File: config.mk
export PLATFORM = asap7
export DESIGN_NAME = alu_sequencer
export DESIGN_NICKNAME = d
export VERILOG_FILES = /design/src/rtl/alu_pkg.sv /design/src/rtl/alu_seq_buf.sv /design/src/rtl/alu_sequencer.sv
export SDC_FILE = /design/constraint.sdc
export NUM_CORES = 1
export LEC_CHECK = 0
export ABC_AREA = 1
export BUFFER_PORTS_ARGS = -buffer_cell BUFx2_ASAP7_75t_R
export CAP_MARGIN = 20
export CELL_PAD_IN_SITES_DETAIL_PLACEMENT = 1
export CELL_PAD_IN_SITES_GLOBAL_PLACEMENT = 1
export CORE_AREA = 2 2 16.4 16.6
export CORNER = BC
export CTS_BUF_LIST = BUFx4_ASAP7_75t_R BUFx8_ASAP7_75t_R BUFx16f_ASAP7_75t_R
export DETAILED_ROUTE_END_ITERATION = 6
export DIE_AREA = 0 0 18.4 18.6
export HOLD_SLACK_MARGIN = 3.0
export PLACE_DENSITY_LB_ADDON = 0.1
export SYNTH_ARGS = -nofsm -noshare
export SYNTH_HDL_FRONTEND = slang
export SYNTH_SLANG_ARGS = --single-unit
File: constraint.sdc
# times in ps, capacitances in fF
create_clock -name clk -period 232 [get_ports clk]
set_input_delay 34.8 -clock clk [delete_from_list [all_inputs] [get_ports clk]]
set_output_delay 34.8 -clock clk [all_outputs]
set_load 5 [all_outputs]
File: src/rtl/alu_pkg.sv
// Shared ALU definitions: opcode constants, the instruction word layout
// and the sequencer state encoding.
package alu_pkg;

    localparam logic [3:0] OP_NOP    = 4'h0;
    localparam logic [3:0] OP_LOAD   = 4'h1;
    localparam logic [3:0] OP_ADD    = 4'h2;
    localparam logic [3:0] OP_SUB    = 4'h3;
    localparam logic [3:0] OP_ZERO   = 4'h4;
    localparam logic [3:0] OP_ONE    = 4'h5;
    localparam logic [3:0] OP_XOR    = 4'h6;
    localparam logic [3:0] OP_STATUS = 4'hF;

    typedef struct packed {
        logic [3:0] opcode;
        logic [7:0] data;
    } instr_t;

    localparam instr_t NOP_INSTR = '{opcode: OP_NOP, data: 8'h00};

    typedef enum logic [1:0] {
        ST_IDLE,
        ST_RUN,
        ST_DRAIN,
        ST_DONE
    } seq_state_e;

endpackage

File: src/rtl/alu_seq_buf.sv
// Program storage for the ALU sequencer: DEPTH x 12-bit instruction words,
// one synchronous write port and one asynchronous read port driven by the
// program counter.
module alu_seq_buf
    import alu_pkg::*;
#(
    parameter int DEPTH = 8,
    localparam int AW = $clog2(DEPTH)
) (
    input  logic          clk,
    input  logic          wr_en_i,
    input  logic [AW-1:0] wr_addr_i,
    input  instr_t        wr_instr_i,
    input  logic [AW-1:0] rd_addr_i,
    output instr_t        rd_instr_o
);

    instr_t mem_q [DEPTH];

    // Store the offered instruction; contents survive reset so a program can be re-run.
    always_ff @(posedge clk) begin
        if (wr_en_i) begin
            mem_q[wr_addr_i] <= wr_instr_i;
        end
    end

    assign rd_instr_o = mem_q[rd_addr_i];

endmodule

File: src/rtl/alu_sequencer.sv
// ALU sequencer: buffers a short program from the host and replays it to a
// downstream ALU at one instruction per cycle, then captures the final result.
// Optional feature macro: ALU_SEQ_REPEAT_EN adds rep_count, replaying the
// program rep_count+1 times back-to-back.
module alu_sequencer
    import alu_pkg::*;
#(
    parameter int DEPTH = 8,
    localparam int AW = $clog2(DEPTH),
    localparam int CW = $clog2(DEPTH) + 1
) (
    input  logic          clk,
    input  logic          rst_n,
    input  logic          wr_valid,
    output logic          wr_ready,
    input  logic [3:0]    wr_opcode,
    input  logic [7:0]    wr_data,
    input  logic          clear,
    input  logic          start,
`ifdef ALU_SEQ_REPEAT_EN
    input  logic [3:0]    rep_count,
`endif
    output logic [3:0]    alu_opcode,
    output logic [7:0]    alu_data,
    input  logic [7:0]    alu_result,
    output logic          busy,
    output logic          done,
    output logic [7:0]    result,
    output logic [CW-1:0] count
);

    seq_state_e    state_q, state_d;
    logic [CW-1:0] count_q, count_d;
    logic [CW-1:0] pc_q, pc_d;
    instr_t        alu_q;
    logic [7:0]    result_q;
    instr_t        rdInstr;

    logic startOk;
    logic issue;
    logic lastEntry;
    logic wrap;
    logic wrEn;

`ifdef ALU_SEQ_REPEAT_EN
    logic [3:0] repLeft_q, repLeft_d;
    logic [3:0] repNow;
`endif

    assign startOk   = (state_q == ST_IDLE) && start && (count_q != '0);
    assign issue     = startOk || ((state_q == ST_RUN) && (pc_q != count_q));
    assign lastEntry = (pc_q == (count_q - CW'(1)));
    assign wrEn      = wr_valid && wr_ready && !clear;

`ifdef ALU_SEQ_REPEAT_EN
    assign repNow = startOk ? rep_count : repLeft_q;
    assign wrap   = lastEntry && (repNow != 4'd0);
`else
    assign wrap   = 1'b0;
`endif

    alu_seq_buf #(.DEPTH(DEPTH)) u_buf (
        .clk        (clk),
        .wr_en_i    (wrEn),
        .wr_addr_i  (count_q[AW-1:0]),
        .wr_instr_i ('{opcode: wr_opcode, data: wr_data}),
        .rd_addr_i  (pc_q[AW-1:0]),
        .rd_instr_o (rdInstr)
    );

    // FSM state register.
    always_ff @(posedge clk) begin
        if (!rst_n) begin
            state_q <= ST_IDLE;
        end else begin
            state_q <= state_d;
        end
    end

    // FSM next state: IDLE -> RUN -> DRAIN -> DONE -> IDLE.
    always_comb begin
        state_d = state_q;
        case (state_q)
            ST_IDLE:  if (startOk) state_d = ST_RUN;
            ST_RUN:   if (pc_q == count_q) state_d = ST_DRAIN;
            ST_DRAIN: state_d = ST_DONE;
            ST_DONE:  state_d = ST_IDLE;
            default:  state_d = ST_IDLE;
        endcase
    end

    // FSM outputs: status flags and write handshake.
    always_comb begin
        busy     = (state_q != ST_IDLE);
        done     = (state_q == ST_DONE);
        wr_ready = (state_q == ST_IDLE) && (count_q < CW'(DEPTH));
    end

    // Program counter advance; the counter parks at count once the last pass is issued.
    always_comb begin
        pc_d = pc_q;
`ifdef ALU_SEQ_REPEAT_EN
        repLeft_d = repLeft_q;
`endif
        if (issue) begin
            if (!lastEntry) begin
                pc_d = pc_q + CW'(1);
            end else if (wrap) begin
                pc_d = '0;
            end else begin
                pc_d = count_q;
            end
`ifdef ALU_SEQ_REPEAT_EN
            repLeft_d = wrap ? (repNow - 4'd1) : repNow;
`endif
        end else if (state_q != ST_RUN) begin
            pc_d = '0;
        end
    end

    // Buffer occupancy: clear wins over a write, both only honoured in IDLE.
    always_comb begin
        count_d = count_q;
        if ((state_q == ST_IDLE) && clear) begin
            count_d = '0;
        end else if (wrEn) begin
            count_d = count_q + CW'(1);
        end
    end

    // Datapath registers: issued instruction (nop when idle) and captured result.
    always_ff @(posedge clk) begin
        if (!rst_n) begin
            count_q  <= '0;
            pc_q     <= '0;
            alu_q    <= NOP_INSTR;
            result_q <= 8'h00;
        end else begin
            count_q <= count_d;
            pc_q    <= pc_d;
            alu_q   <= issue ? rdInstr : NOP_INSTR;
            if (state_q == ST_DRAIN) begin
                result_q <= alu_result;
            end
        end
    end

`ifdef ALU_SEQ_REPEAT_EN
    // Remaining repetitions of the program, loaded at start.
    always_ff @(posedge clk) begin
        if (!rst_n) begin
            repLeft_q <= 4'd0;
        end else begin
            repLeft_q <= repLeft_d;
        end
    end
`endif

    assign alu_opcode = alu_q.opcode;
    assign alu_data   = alu_q.data;
    assign result     = result_q;
    assign count      = count_q;

endmodule

==> After elaboration in Yosys (flattened, before gate mapping) <==
Memory sizes are Yosys's and may differ from the RTL's. A register that Yosys moved wholly into a read port is not among the register bits.
Index checks and enable logic that the tools add are counted.
{ "classes": {"addsub": 3, "mul": 0, "n_div": 0, "magnitude_cmp": 1, "n_eq_ne": 9, "shift": 0, "n_mux": 8, "n_bitwise": 1, "n_reduce_logical": 17} }
{ "ops": {"columns": ["operator", "n"], "rows": [
  ["$mux 4", 3],
  ["$add 4x1->4 const B", 2],
  ["$eq 4x4->1", 2],
  ["$pmux 2 s4", 1],
  ["$logic_and 1x1->1", 7],
  ["$eq 2x2->1 const B", 2],
  ["$lt 4x4->1 const B", 1],
  ["$mux 2", 2],
  ["$ne 2x1->1 const B", 2],
  ["$ne 4x4->1", 1],
  ["$reduce_and 2->1", 2],
  ["$reduce_bool 2->1", 2],
  ["$reduce_bool 4->1", 1],
  ["$sub 4x1->4 const B", 1],
  ["$eq 2x1->1 const B", 1],
  ["$logic_not 1->1", 2],
  ["$logic_not 2->1", 1],
  ["$mux 1", 2],
  ["$ne 2x2->1 const B", 1],
  ["$reduce_or 2->1", 1],
  ["$logic_or 1x1->1", 1],
  ["$not 1->1", 1]
]} }
{ "totals": {"register_bits": 18, "latch_bits": 0, "ramBits": 96, "romBits": 0, "input_bits": 25, "wordCells": 44, "memories": 1} }
{ "mem_list": {"columns": ["name", "words", "word_bits", "rd", "rd_ports_with_merged_regs", "write_ports", "line", "source"], "rows": [
  ["u_buf.mem_q", 8, 12, 1, 1, 1, "alu_seq_buf.sv:18", "instr_t mem_q [DEPTH];"]
]} }

==> Longest topological paths before layout <==
Gate-level depths: netlist of the first run.
{ "logic_depth": {"depth_word": 6, "mapped_depth": 8, "mapped_depth_nobuf": 7} }

==> Modules after synthesis <==
Synthesis of the first run repeated with hierarchy kept, for this count alone.
{ "unflattened": {"cells_unflattened": 759, "area_unflattened_um2": 93.691} }
{ "modules_own_cells": {"columns": ["module", "n_inst", "cells_per_inst", "area_each_um2", "seq_area_each_um2"], "rows": [
  ["alu_seq_buf", 1, 593, 72.565, 27.994],
  ["alu_sequencer", 1, 166, 21.126, 8.748]
]} }

==> Least setup slack after synthesis of the first run <==
No wires, ideal clock.
{ "synth_timing": {"path_type": "reg-to-reg", "from": "reg state_q[1]", "to": "mem u_buf.mem_q[1][10] in the netlist's numbering", "setup_time_ps": 14.7, "arrival_time_ps": 199.0, "slack_ps": 18.4, "stages_incl_launch_ff": 9, "n_path_buf": 1, "synth_period_minus_slack_ps": 213.6, "cell_sequence": "DFFHQNx1 > NAND2x2 > NOR2x2 > NAND2x2 > NOR2x2 > NAND2x2 > BUFx6f > NAND2x1 > OAI21x1"} }
{ "synth_via": {"elab_chain_cells": 6} }
{ "synth_lines": {"columns": ["element", "line", "source"], "rows": [
  ["start, declared", "alu_sequencer.sv:32", "seq_state_e state_q, state_d;"],
  ["start signal, assigned", "alu_sequencer.sv:76", "state_q <= state_d;"],
  ["$logic_not 2->1", "alu_sequencer.sv:96", "wr_ready = (state_q == ST_IDLE) && (count_q < CW'(DEPTH));"],
  ["$logic_and 1x1->1", "alu_sequencer.sv:96", null],
  ["named net wr_ready", "alu_sequencer.sv:15", "output logic wr_ready,"],
  ["$logic_and 1x1->1 (2 in a row)", "alu_sequencer.sv:53", "assign wrEn = wr_valid && wr_ready && !clear;"],
  ["$mux 1", "alu_seq_buf.sv:22", "if (wr_en_i) begin"],
  ["$mux 1 (implied by the code)", "alu_seq_buf.sv:23", "mem_q[wr_addr_i] <= wr_instr_i;"],
  ["end, declared", "alu_seq_buf.sv:18", null]
]} }
The timed path passes the listed nets, and every way through them passes these cells.

==> Worst setup path after layout of the first run <==
{ "layout_timing": {"from": "reg pc_q[0]", "to": "reg alu_q, in the netlist alu_data[0]"} }
{ "layout_via": {"elab_chain_cells": 5} }
{ "layout_lines": {"columns": ["element", "line", "source"], "rows": [
  ["start, declared", "alu_sequencer.sv:34", "logic [CW-1:0] pc_q, pc_d;"],
  ["start signal, assigned", "alu_sequencer.sv:140", "pc_q <= pc_d;"],
  ["$ne 4x4->1", "alu_sequencer.sv:51", "assign issue = startOk || ((state_q == ST_RUN) && (pc_q != count_q));"],
  ["$logic_and 1x1->1", "alu_sequencer.sv:51", null],
  ["$logic_or 1x1->1", "alu_sequencer.sv:51", null],
  ["$reduce_and 2->1 (no line)", null, null],
  ["$logic_not 1->1 (no line)", null, null],
  ["end signal, assigned", "alu_sequencer.sv:141", "alu_q <= issue ? rdInstr : NOP_INSTR;"],
  ["end, declared", "alu_sequencer.sv:35", "instr_t alu_q;"]
]} }
Parallel ways exist; a longest one is shown, timed or not.
A chain may end at the register's enable or synchronous reset.

==> results of run 1 <==
-- area by class of cell --
| class | count | area (um^2) |
|---|---|---|
| fill | 1434 | 94.6 |
| multi-input combinational | 428 | 45.2 |
| sequential | 126 | 36.8 |
| timing repair buffer | 148 | 11.6 |
| clock buffer | 24 | 6.90 |
| inverter | 132 | 5.93 |
| tap | 106 | 3.09 |
| clock inverter | 8 | 0.729 |
-- tightest hold or removal path, stage by stage --
cell and delay, ps:
BUFx2 11, BUFx2 12, BUFx2 14, INVx2 13, OAI21x1 8
-- repair_timing --
item | CTS | global route
hold endpoints to repair | 93 | 0
hold buffers | 71 | 0
gates resized for setup | 0 | 1
setup endpoints to repair | 0 | 1
-- power by group --
part	internal [mW]	switching [mW]
registers	0.919	0.0186
logic	0.129	0.208
clock network	0.887	0.431
total	1.93	0.658
-- metal layers --
layer / GRT usage / wire [um]
M2: 0.163 / 838
M3: 0.157 / 1030
M4: 0.0260 / 148
M5: 0.0209 / 51
M6: 0 / 0
M7: 0 / 0
-- synthesized netlist by cell type --
library cell  number
DFFHQNx1         126
INVx1            123
NOR2x1            91
AOI21x1           68
OAI21x1           68
NAND2x1           45
OA21x2            42
BUFx2             28
AND3x1            24
AOI22x1           24
AO21x1            23
AO21x2            15
BUFx3              8
INVx2              8
NAND2x2            7
AND2x2             5
BUFx6f             5
XOR2x2             5
XNOR2x2            4
NOR2x2             3
NAND3x1            2
AOI211x1           1
BUFx12f            1
BUFx4f             1
INVx4              1
NOR3x1             1
-- cells by family after synthesis --
kind of cell	share of synthesized area
DFF	0.401
buffers and inverters	0.107
and+or+nand+nor	0.179
xor gates and xnor gates	0.0157
AOI/OAI and AO/OA	0.298
-- through the flow --
stage	setup WS, ps	instances	total power [mW]
floorplan	18.4	729	1.23
global placement	28.0	869	1.27
detailed placement	25.5	869	1.28
CTS	4.91	972	2.61
global route	0.0593	972	2.66
finish	7.46	972	2.59
-- sequential cells by signal, summed over array words and instances (netlist names) --
name and flops:
alu_data 8, alu_opcode 4, count 4, pc_q 4, result 8, state_q 2, u_buf.mem_q 96
-- layout by cell type, fill, tap and decap left out, types with 7 or more instances in the layout --
cell      Yosys  layout
INVx2         8       9
DFFHQNx1    126     125
OA21x2       42      42
AO21x1       23      23
NAND2x2       7       7
AND3x1       24      24
BUFx6f        5       7
NAND2x1      45      45
AOI22x1      24      24
BUFx2        28     122
OAI21x1      68      68
BUFx3         8      19
AO21x2       15      15
NOR2x1       91      91
BUFx16f       0      20
AOI21x1      68      68
INVx1       123     123
-- how the worst min path moves through the flow --
stage,startpoint,to,slack [ps]
after global routing,alu_result[5],result[5],4
final,wr_opcode[1],u_buf.mem_q[5][9],5
after CTS,wr_opcode[1],u_buf.mem_q[5][9],3
after detailed placement,u_buf.mem_q[4][0],u_buf.mem_q[4][0],45
after global placement,u_buf.mem_q[4][2],u_buf.mem_q[4][2],45
after floorplan,rst_n,count[0],37
==> out/summary.txt, run 1 <==
Total Routed Length = 2060 um
syn nets = 754
CP max stage delay = 55 ps
final global-route overflow total = 0
Port Buf Inserts = 51
CP Capture Point = alu_data[0]
Synth area leaders = DFFHQNx1 40%, NOR2x1 8.7%, AOI21x1 8.6%
final hold violation count = 0
Top delay family on crit path = flip-flops
number of library cell types mapped by synthesis = 26
vias = 6,363
# diodes = 0
worst hold slack = 4.71 ps
CTS Sinks = 126
chip height = 18.6 um
FP Rows = 53
hpwl dp = 1440 um
worst slew pin tran = 125 ps
DR WL/cell = 2.12 um
RePlAce Congestion = 0.556
Required @ worst endpoint = 295 ps
die width = 18.4 um
crit path cell chain = INVx1 > BUFx6f > AOI21x1 > OAI21x1 > AOI21x1 > NOR2x1 > NOR2x1
Setup Crit Path Kind = reg -> reg
CTS tree = built
# IOs = 52
outcome = finished clean
CP max-delay cell = DFFHQNx1
WHS Path Cells = 5
CP Capture Type = flop
post-synthesis cell count = 729
max cap viols = 0
HP Class = in -> reg
Clock Pin Slew Worst Setup and Hold Paths = 10 ps
post-synthesis area per instance = 0.126 um^2
number of global-route vias before repair = 6,396
Num CTS Buffers = 17
CTS max path bufs = 2
die area = 342 um^2
Final nets = 878
crit-path max FO = 33
core area = 205 um^2
Placed Area = 97.4 um^2
Max H-tree Level = 4
worst reg-to-reg setup slack = 7 ps
crit path from = pc_q[0]
CP Depth = 7
worst r2r dst = alu_data[0]
Synth top area share = 0.401
clk root buf = BUFx4
RSZ-0062 raised after global routing = false
Syn Std Cell Area = 91.7 um^2
Antenna Nets Post-Route = 0
reg-to-reg critical path startpoint = pc_q[0]
share of cells above drive strength 1 = 0.313
Power Dens Cells = 23,500 nW/um^2
Worst Skew = 5.80 ps
insertion delay to the later sink of the worst-skew pair = 78 ps
drt first pass iters = 4
period utilization = 0.968
R2R cell count = 7
Final Util = 0.538
YS warnings = 1
f_max = 4.45 GHz
GRT Util Overall = 0.0757
CP Launch Type = flop
drt via density = 6.55
Initial DRC Count = 101
Post-CTS Setup Bufs = 0
first-pass GRT wire length = 3330 um
# DRC = 0
#FFs+latches synth = 126
largest area contributor in the netlist = DFFHQNx1
worst vdd ir = 6710 uV
Starting Density = 0.448
Final Setup Violations = 0
Buf/Inv on CP = 2
sequential element share of the synthesized area = 0.401
crit path DAT = 287 ps
area grow syn2layout = 20.1%
P_leak = 75.5 nW
minimum clock period = 225 ps
max-slew violation count = 0
largest net degree at the start of global routing = 50
Slew HR = 0.611
Setup TNS = 0 ps
fin area = 110 um^2
(Power assumes the default switching activity.)
==> inputs of run 2 (changes only) <==
==> constraint.sdc (replaced) <==
# times in ps, capacitances in fF
create_clock -name clk -period 215 [get_ports clk]
set_input_delay 32.25 -clock clk [delete_from_list [all_inputs] [get_ports clk]]
set_output_delay 32.25 -clock clk [all_outputs]
set_load 5 [all_outputs]
==> run 2 against run 1 <==
Register-to-register slack better by 8 ps. Die area unchanged. Worst hold slack worse by 1.3 ps. Final area up 2.3%. Combinational power up 14%. Via count up 0.57%. Cell count up 2.9%. Sequential share of layout area down 0.72 points. Count of clock-buffer cells in the layout down 1. Critical path depth down 4. Critical endpoint is now wr_ready. Largest cell class unchanged. Highest routed layer unchanged.
==> out/summary.txt, run 2 (synthesized netlist as in run 1, its figures left out) <==
largest register by flop count = u_buf.mem_q
# diodes = 0
most common cell after layout, fill and taps aside = BUFx2
chip height = 18.6 um
Final Setup Violations = 0
Worst Skew = 6.60 ps
max FFs per register = 96
drt via density = 6.40
P_leak = 78.5 nW
Setup Crit Path Kind = reg -> out
Num CTS Buffers = 17
M4 WL = 127 um
core area = 205 um^2
insertion delay to the later sink of the worst-skew pair = 80 ps
max-slew violation count = 0
CTS tree = built
DR WL/cell = 2.10 um
M3 Wirelength = 1070 um
Placed Area = 98.4 um^2
Initial DRC Count = 80
period utilization = 0.962
Starting Density = 0.448
# DRC = 0
outcome = finished clean
Total Routed Length = 2100 um
max cap viols = 0
vias = 6,399
M2 WL = 871 um
Max Used Layer = M5
worst slew pin tran = 80.3 ps
fin area = 113 um^2
drt first pass iters = 4
Layout fillers = 1,475
GRT Util Overall = 0.0763
HP Class = in -> reg
first-pass GRT wire length = 3350 um
Required @ worst endpoint = 183 ps
leading cell types in the layout, fill and taps excluded = 135 x BUFx2, 123 x DFFHQNx1, 120 x INVx1, 91 x NOR2x1
largest net degree at the start of global routing = 39
die area = 342 um^2
Slew HR = 0.749
CP Capture Type = primary output
f_max = 4.83 GHz
Port Buf Inserts = 51
RePlAce Congestion = 0.566
share of cells above drive strength 1 = 0.340
CP Launch Type = flop
# IOs = 52
number of global-route vias before repair = 6,447
crit path DAT = 175 ps
Setup TNS = 0 ps
minimum clock period = 207 ps
Antenna Nets Post-Route = 0
final global-route overflow total = 0
hpwl dp = 1470 um
Power Dens Cells = 24,700 nW/um^2
Max H-tree Level = 4
final hold violation count = 0
Final nets = 906
clk root buf = BUFx4
RSZ-0062 raised after global routing = false
CTS Sinks = 126
Clock Pin Slew Worst Setup and Hold Paths = 12 ps
CTS max path bufs = 2
die width = 18.4 um
area grow syn2layout = 22.9%
FP Rows = 53
crit-path max FO = 4
worst vdd ir = 7680 uV
## run 2: cell types whose count changed in the layout (fill, tap and decap cells not counted)
cell,change
BUFx8,+1
BUFx16f,-1
DFFHQNx2,+2
DFFHQNx1,-2
INVx2,+4
INVx6,+1
INVx1,-3
BUFx3,+9
BUFx2,+13
INVx5,-1
BUFx6f,+6
BUFx4,-1
## run 2: repair_timing
action / 4_1_cts / 5_1_grt
gates resized for setup: 4 / 2
hold endpoints to repair: 93 / 3
endpoints found under the setup margin: 2 / 4
hold buffers: 81 / 3
setup buffers: 0 / 7
pin swaps: 0 / 1
## run 2: where the power goes
group	switching (mW)	internal, mW	leakage (nW)
Clock	0.466	0.929	7.26
Combinational	0.234	0.149	51.4
Sequential	0.0186	0.992	19.8
## run 2: critical path, cell delays in order, from the launching register on
cell and delay, ps:
DFFHQNx1 44, NAND2x2 19, NOR2x2 12, BUFx2 21
## run 2: per-stage QoR
stage | hold WS [ps] | power, mW | setup slack, ps | instances | util
2_1_floorplan | 34.8 | 1.33 | 1.37 | 729 | -
3_3_place_gp | 45.0 | 1.38 | 18.8 | 877 | 0.481
3_5_place_dp | 45.1 | 1.39 | 14.8 | 877 | 0.481
4_1_cts | 3.02 | 2.79 | 0.275 | 990 | 0.546
5_1_grt | 4.47 | 2.85 | 0.967 | 1000 | 0.550
6_report | 3.43 | 2.79 | 8.14 | 1000 | 0.550
## run 2: area by class of cell
cell class,instances,area (um^2),share of cell area
Clock buffer,23,6.65,0.0590
Clock inverter,9,0.802,0.00712
Inverter,132,5.98,0.0531
Multi-Input combinational cell,428,45.2,0.401
Sequential cell,126,36.8,0.326
Tap cell,106,3.09,0.0274
Timing Repair Buffer,176,14.2,0.126
## run 2: final timing paths
path | from | endpoint | slack, ps | depth (start not counted)
max | state_q[0] | wr_ready | 8 | 3
min | clear | count[3] | 3 | 6
max reg2reg | state_q[0] | u_buf.mem_q[1][3] | 15 | 8
min reg2reg | u_buf.mem_q[5][10] | u_buf.mem_q[5][10] | 47 | 2
## run 2: metal layers
metal | up-vias | GRT usage
M5 | 0 | 0.0160
M6 | 0 | 0
M7 | - | 0
M3 | 195 | 0.162
M1 | 2620 | -
M4 | 36 | 0.0263
M2 | 3548 | 0.164
==> inputs of run 3 (changes only) <==
--- a/config.mk
+++ b/config.mk
@@ -10,13 +10,15 @@
 export CAP_MARGIN = 20
 export CELL_PAD_IN_SITES_DETAIL_PLACEMENT = 1
 export CELL_PAD_IN_SITES_GLOBAL_PLACEMENT = 1
-export CORE_AREA = 2 2 16.4 16.6
+export CORE_AREA = 2 2 19.8 20
 export CORNER = BC
 export CTS_BUF_LIST = BUFx4_ASAP7_75t_R BUFx8_ASAP7_75t_R BUFx16f_ASAP7_75t_R
 export DETAILED_ROUTE_END_ITERATION = 6
-export DIE_AREA = 0 0 18.4 18.6
+export DIE_AREA = 0 0 21.8 22
 export HOLD_SLACK_MARGIN = 3.0
 export PLACE_DENSITY_LB_ADDON = 0.1
 export SYNTH_ARGS = -nofsm -noshare
 export SYNTH_HDL_FRONTEND = slang
+export SYNTH_HIERARCHICAL = 1
+export SYNTH_MINIMUM_KEEP_SIZE = 0
 export SYNTH_SLANG_ARGS = --single-unit
==> run 3 against run 2 <==
Worst hold slack gained 2.3 ps. Critical path type unchanged. Die area up 40%. Utilization shrank 18 points. Synthesized area grew 2.2%. Global-route usage decreased by 2.1 points. Critical endpoint unchanged. Critical path depth unchanged. Total power increased by 2.3%. Sequential share of layout area is 0.90 points lower. Clock power increased by 3%. Setup slack got worse by 2.8 ps. Highest routed layer unchanged.
==> out/summary.txt, run 3 <==
outcome = finished clean
# diodes = 0
M2 WL = 839 um
Internal Power = 2.18 mW
area grow syn2layout = 23.7%
#FFs+latches synth = 126
drt via density = 5.86
sequential element share of the synthesized area = 0.392
CTS max path bufs = 2
core area = 316 um^2
largest net degree at the start of global routing = 32
Final Setup Violations = 0
drt first pass iters = 4
vias = 6,220
Starting Density = 0.297
crit path DAT = 177 ps
Worst Skew = 5.76 ps
die width = 21.8 um
share of cells above drive strength 1 = 0.390
Buf/Inv on CP = 2
GRT Util Overall = 0.0550
f_max = 4.77 GHz
Syn Std Cell Area = 93.7 um^2
Max H-tree Level = 4
hpwl dp = 1500 um
max-slew violation count = 0
die area = 480 um^2
sw frac = 0.238
Synth area leaders = DFFHQNx1 39%, NAND2x1 11%, OAI21x1 9.7%
WHS Path Cells = 5
post-synthesis cell count = 759
P_leak = 80.5 nW
cell count after placement = 935
period utilization = 0.975
Total Routed Length = 2080 um
chip height = 22 um
Synth Flop Type = DFFHQNx1
Power Dens Cells = 24,600 nW/um^2
CTS Sinks = 126
Antenna Nets Post-Route = 0
non-filler cells, final = 1,061
post-synthesis area per instance = 0.123 um^2
# DRC = 0
RePlAce Congestion = 0.537
Setup TNS = 0 ps
crit path cell chain = BUFx3 > AND3x4 > BUFx6f
Max Used Layer = M5
HP Class = in -> reg
leading cell types in the layout, fill and taps excluded = 139 x BUFx2, 123 x DFFHQNx1, 119 x NAND2x1, 115 x INVx1, 78 x OAI21x1
worst vdd ir = 8790 uV
Port Buf Inserts = 51
RSZ-0062 raised after global routing = true
worst slew pin tran = 80.3 ps
M4 WL = 74 um
CP Depth = 3
Synth top area share = 0.392
M3 Wirelength = 1090 um
count leader, synth = DFFHQNx1
Num CTS Buffers = 17
Slew HR = 0.749
# IOs = 52
Clk network pwr share = 0.501
largest register by flop count = u_buf/mem_q
sw power = 0.678 mW
Placed Area = 101 um^2
minimum clock period = 210 ps
CP max-delay cell = DFFHQNx1
syn nets = 784
Final nets = 941
number of library cell types mapped by synthesis = 26
Comb pwr share = 0.138
largest area contributor in the netlist = DFFHQNx1
number of global-route vias before repair = 6,590
R2R cell count = 8
CP Capture Type = primary output
Initial DRC Count = 66
crit-path max FO = 5
max FFs per register = 96
first-pass GRT wire length = 3330 um
Layout fillers = 1,900
final global-route overflow total = 0
Required @ worst endpoint = 183 ps
fin area = 116 um^2
most common cell after layout, fill and taps aside = BUFx2
Top delay family on crit path = flip-flops
clk root buf = BUFx4
DR WL/cell = 1.96 um
YS warnings = 33
sequential share of power = 0.361
Clock Pin Slew Worst Setup and Hold Paths = 11 ps
FP Rows = 66
CTS tree = built
CP max stage delay = 41 ps
CP Launch Type = flop
fraction of registers with async set or reset after synthesis = 0
worst hold slack = 5.78 ps
Setup Crit Path Kind = reg -> out
insertion delay to the later sink of the worst-skew pair = 79 ps
top post-synthesis cells by count = 126 x DFFHQNx1, 120 x INVx1, 119 x NAND2x1, 78 x OAI21x1, 74 x NOR2x1
final hold violation count = 0
max cap viols = 0
[run 3: cell count changes after synthesis, sizes merged, moves of 12 or more]
| cell | change |
|---|---|
| AOI22 | -24 |
| OA21 | +12 |
| OR2 | +12 |
| NAND2 | +75 |
| AND2 | +25 |
| AND3 | -21 |
| AOI21 | -35 |
[run 3: area by class of cell]
type                    instances  area (um^2)  share of cell area
clock inverters                 6        0.408             0.00352
repair buffers                177         14.3               0.123
clock buffers                  26         7.25              0.0625
multi-input cells             472         47.9               0.413
flip-flops and latches        126         36.8               0.318
inverters                     122         5.44              0.0469
well taps                     132         3.85              0.0332
[run 3: path summary, 6_finish.rpt]
check | from | end | slack (ps)
worst max-delay path | count[3] | wr_ready | 5
worst min-delay path | rst_n | state_q[0] | 6
worst max register to register | state_q[1] | u_buf/mem_q[5][10] | 11
worst min register to register | u_buf/mem_q[6][5] | u_buf/mem_q[6][5] | 45
[run 3: timing repair]
item                                    in CTS  in global routing
setup buffers                                0                  5
hold buffers                                89                  0
resized for setup                            6                  6
endpoints found under the hold margin      107                  0
endpoints found under the setup margin       4                 10
gates cloned                                 0                  0
[run 3: cell families after synthesis]
group                     Yosys count  synth area share
xor gates and xnor gates           12            0.0207
and+or+nand+nor                   257             0.253
AOI/OAI and AO/OA                 203             0.235
DFF                               126             0.392
buffers and inverters             161            0.0996
[run 3: metrics by stage]
step	utilization	total power, mW	worst slack (ps)
after floorplan	-	1.35	2.19
after global placement	0.320	1.41	14.6
after detailed placement	0.320	1.41	14.2
after CTS	0.365	2.88	0.118
after global routing	0.367	2.94	-2.20
final	0.367	2.85	5.34
[run 3: routing by layer]
metal | global-route usage | vias up
M6 | 0 | 0
M4 | 0.0156 | 51
M3 | 0.122 | 133
M7 | 0 | -
M5 | 0.0162 | 0
M1 | - | 2647
M2 | 0.110 | 3389
[run 3: worst min-delay path, cell delays in order]
cell and delay, ps:
BUFx2 10, BUFx2 21, BUFx2 19, OAI21x1 7
OAI21x1 5
[run 3: power by group through the flow]
stage	logic, mW	clock network, mW	registers, mW
global placement	0.349	0	1.06
detailed placement	0.352	0	1.06
CTS	0.395	1.45	1.03
finish	0.394	1.43	1.03
global route	0.419	1.48	1.03
floorplan	0.298	0	1.05
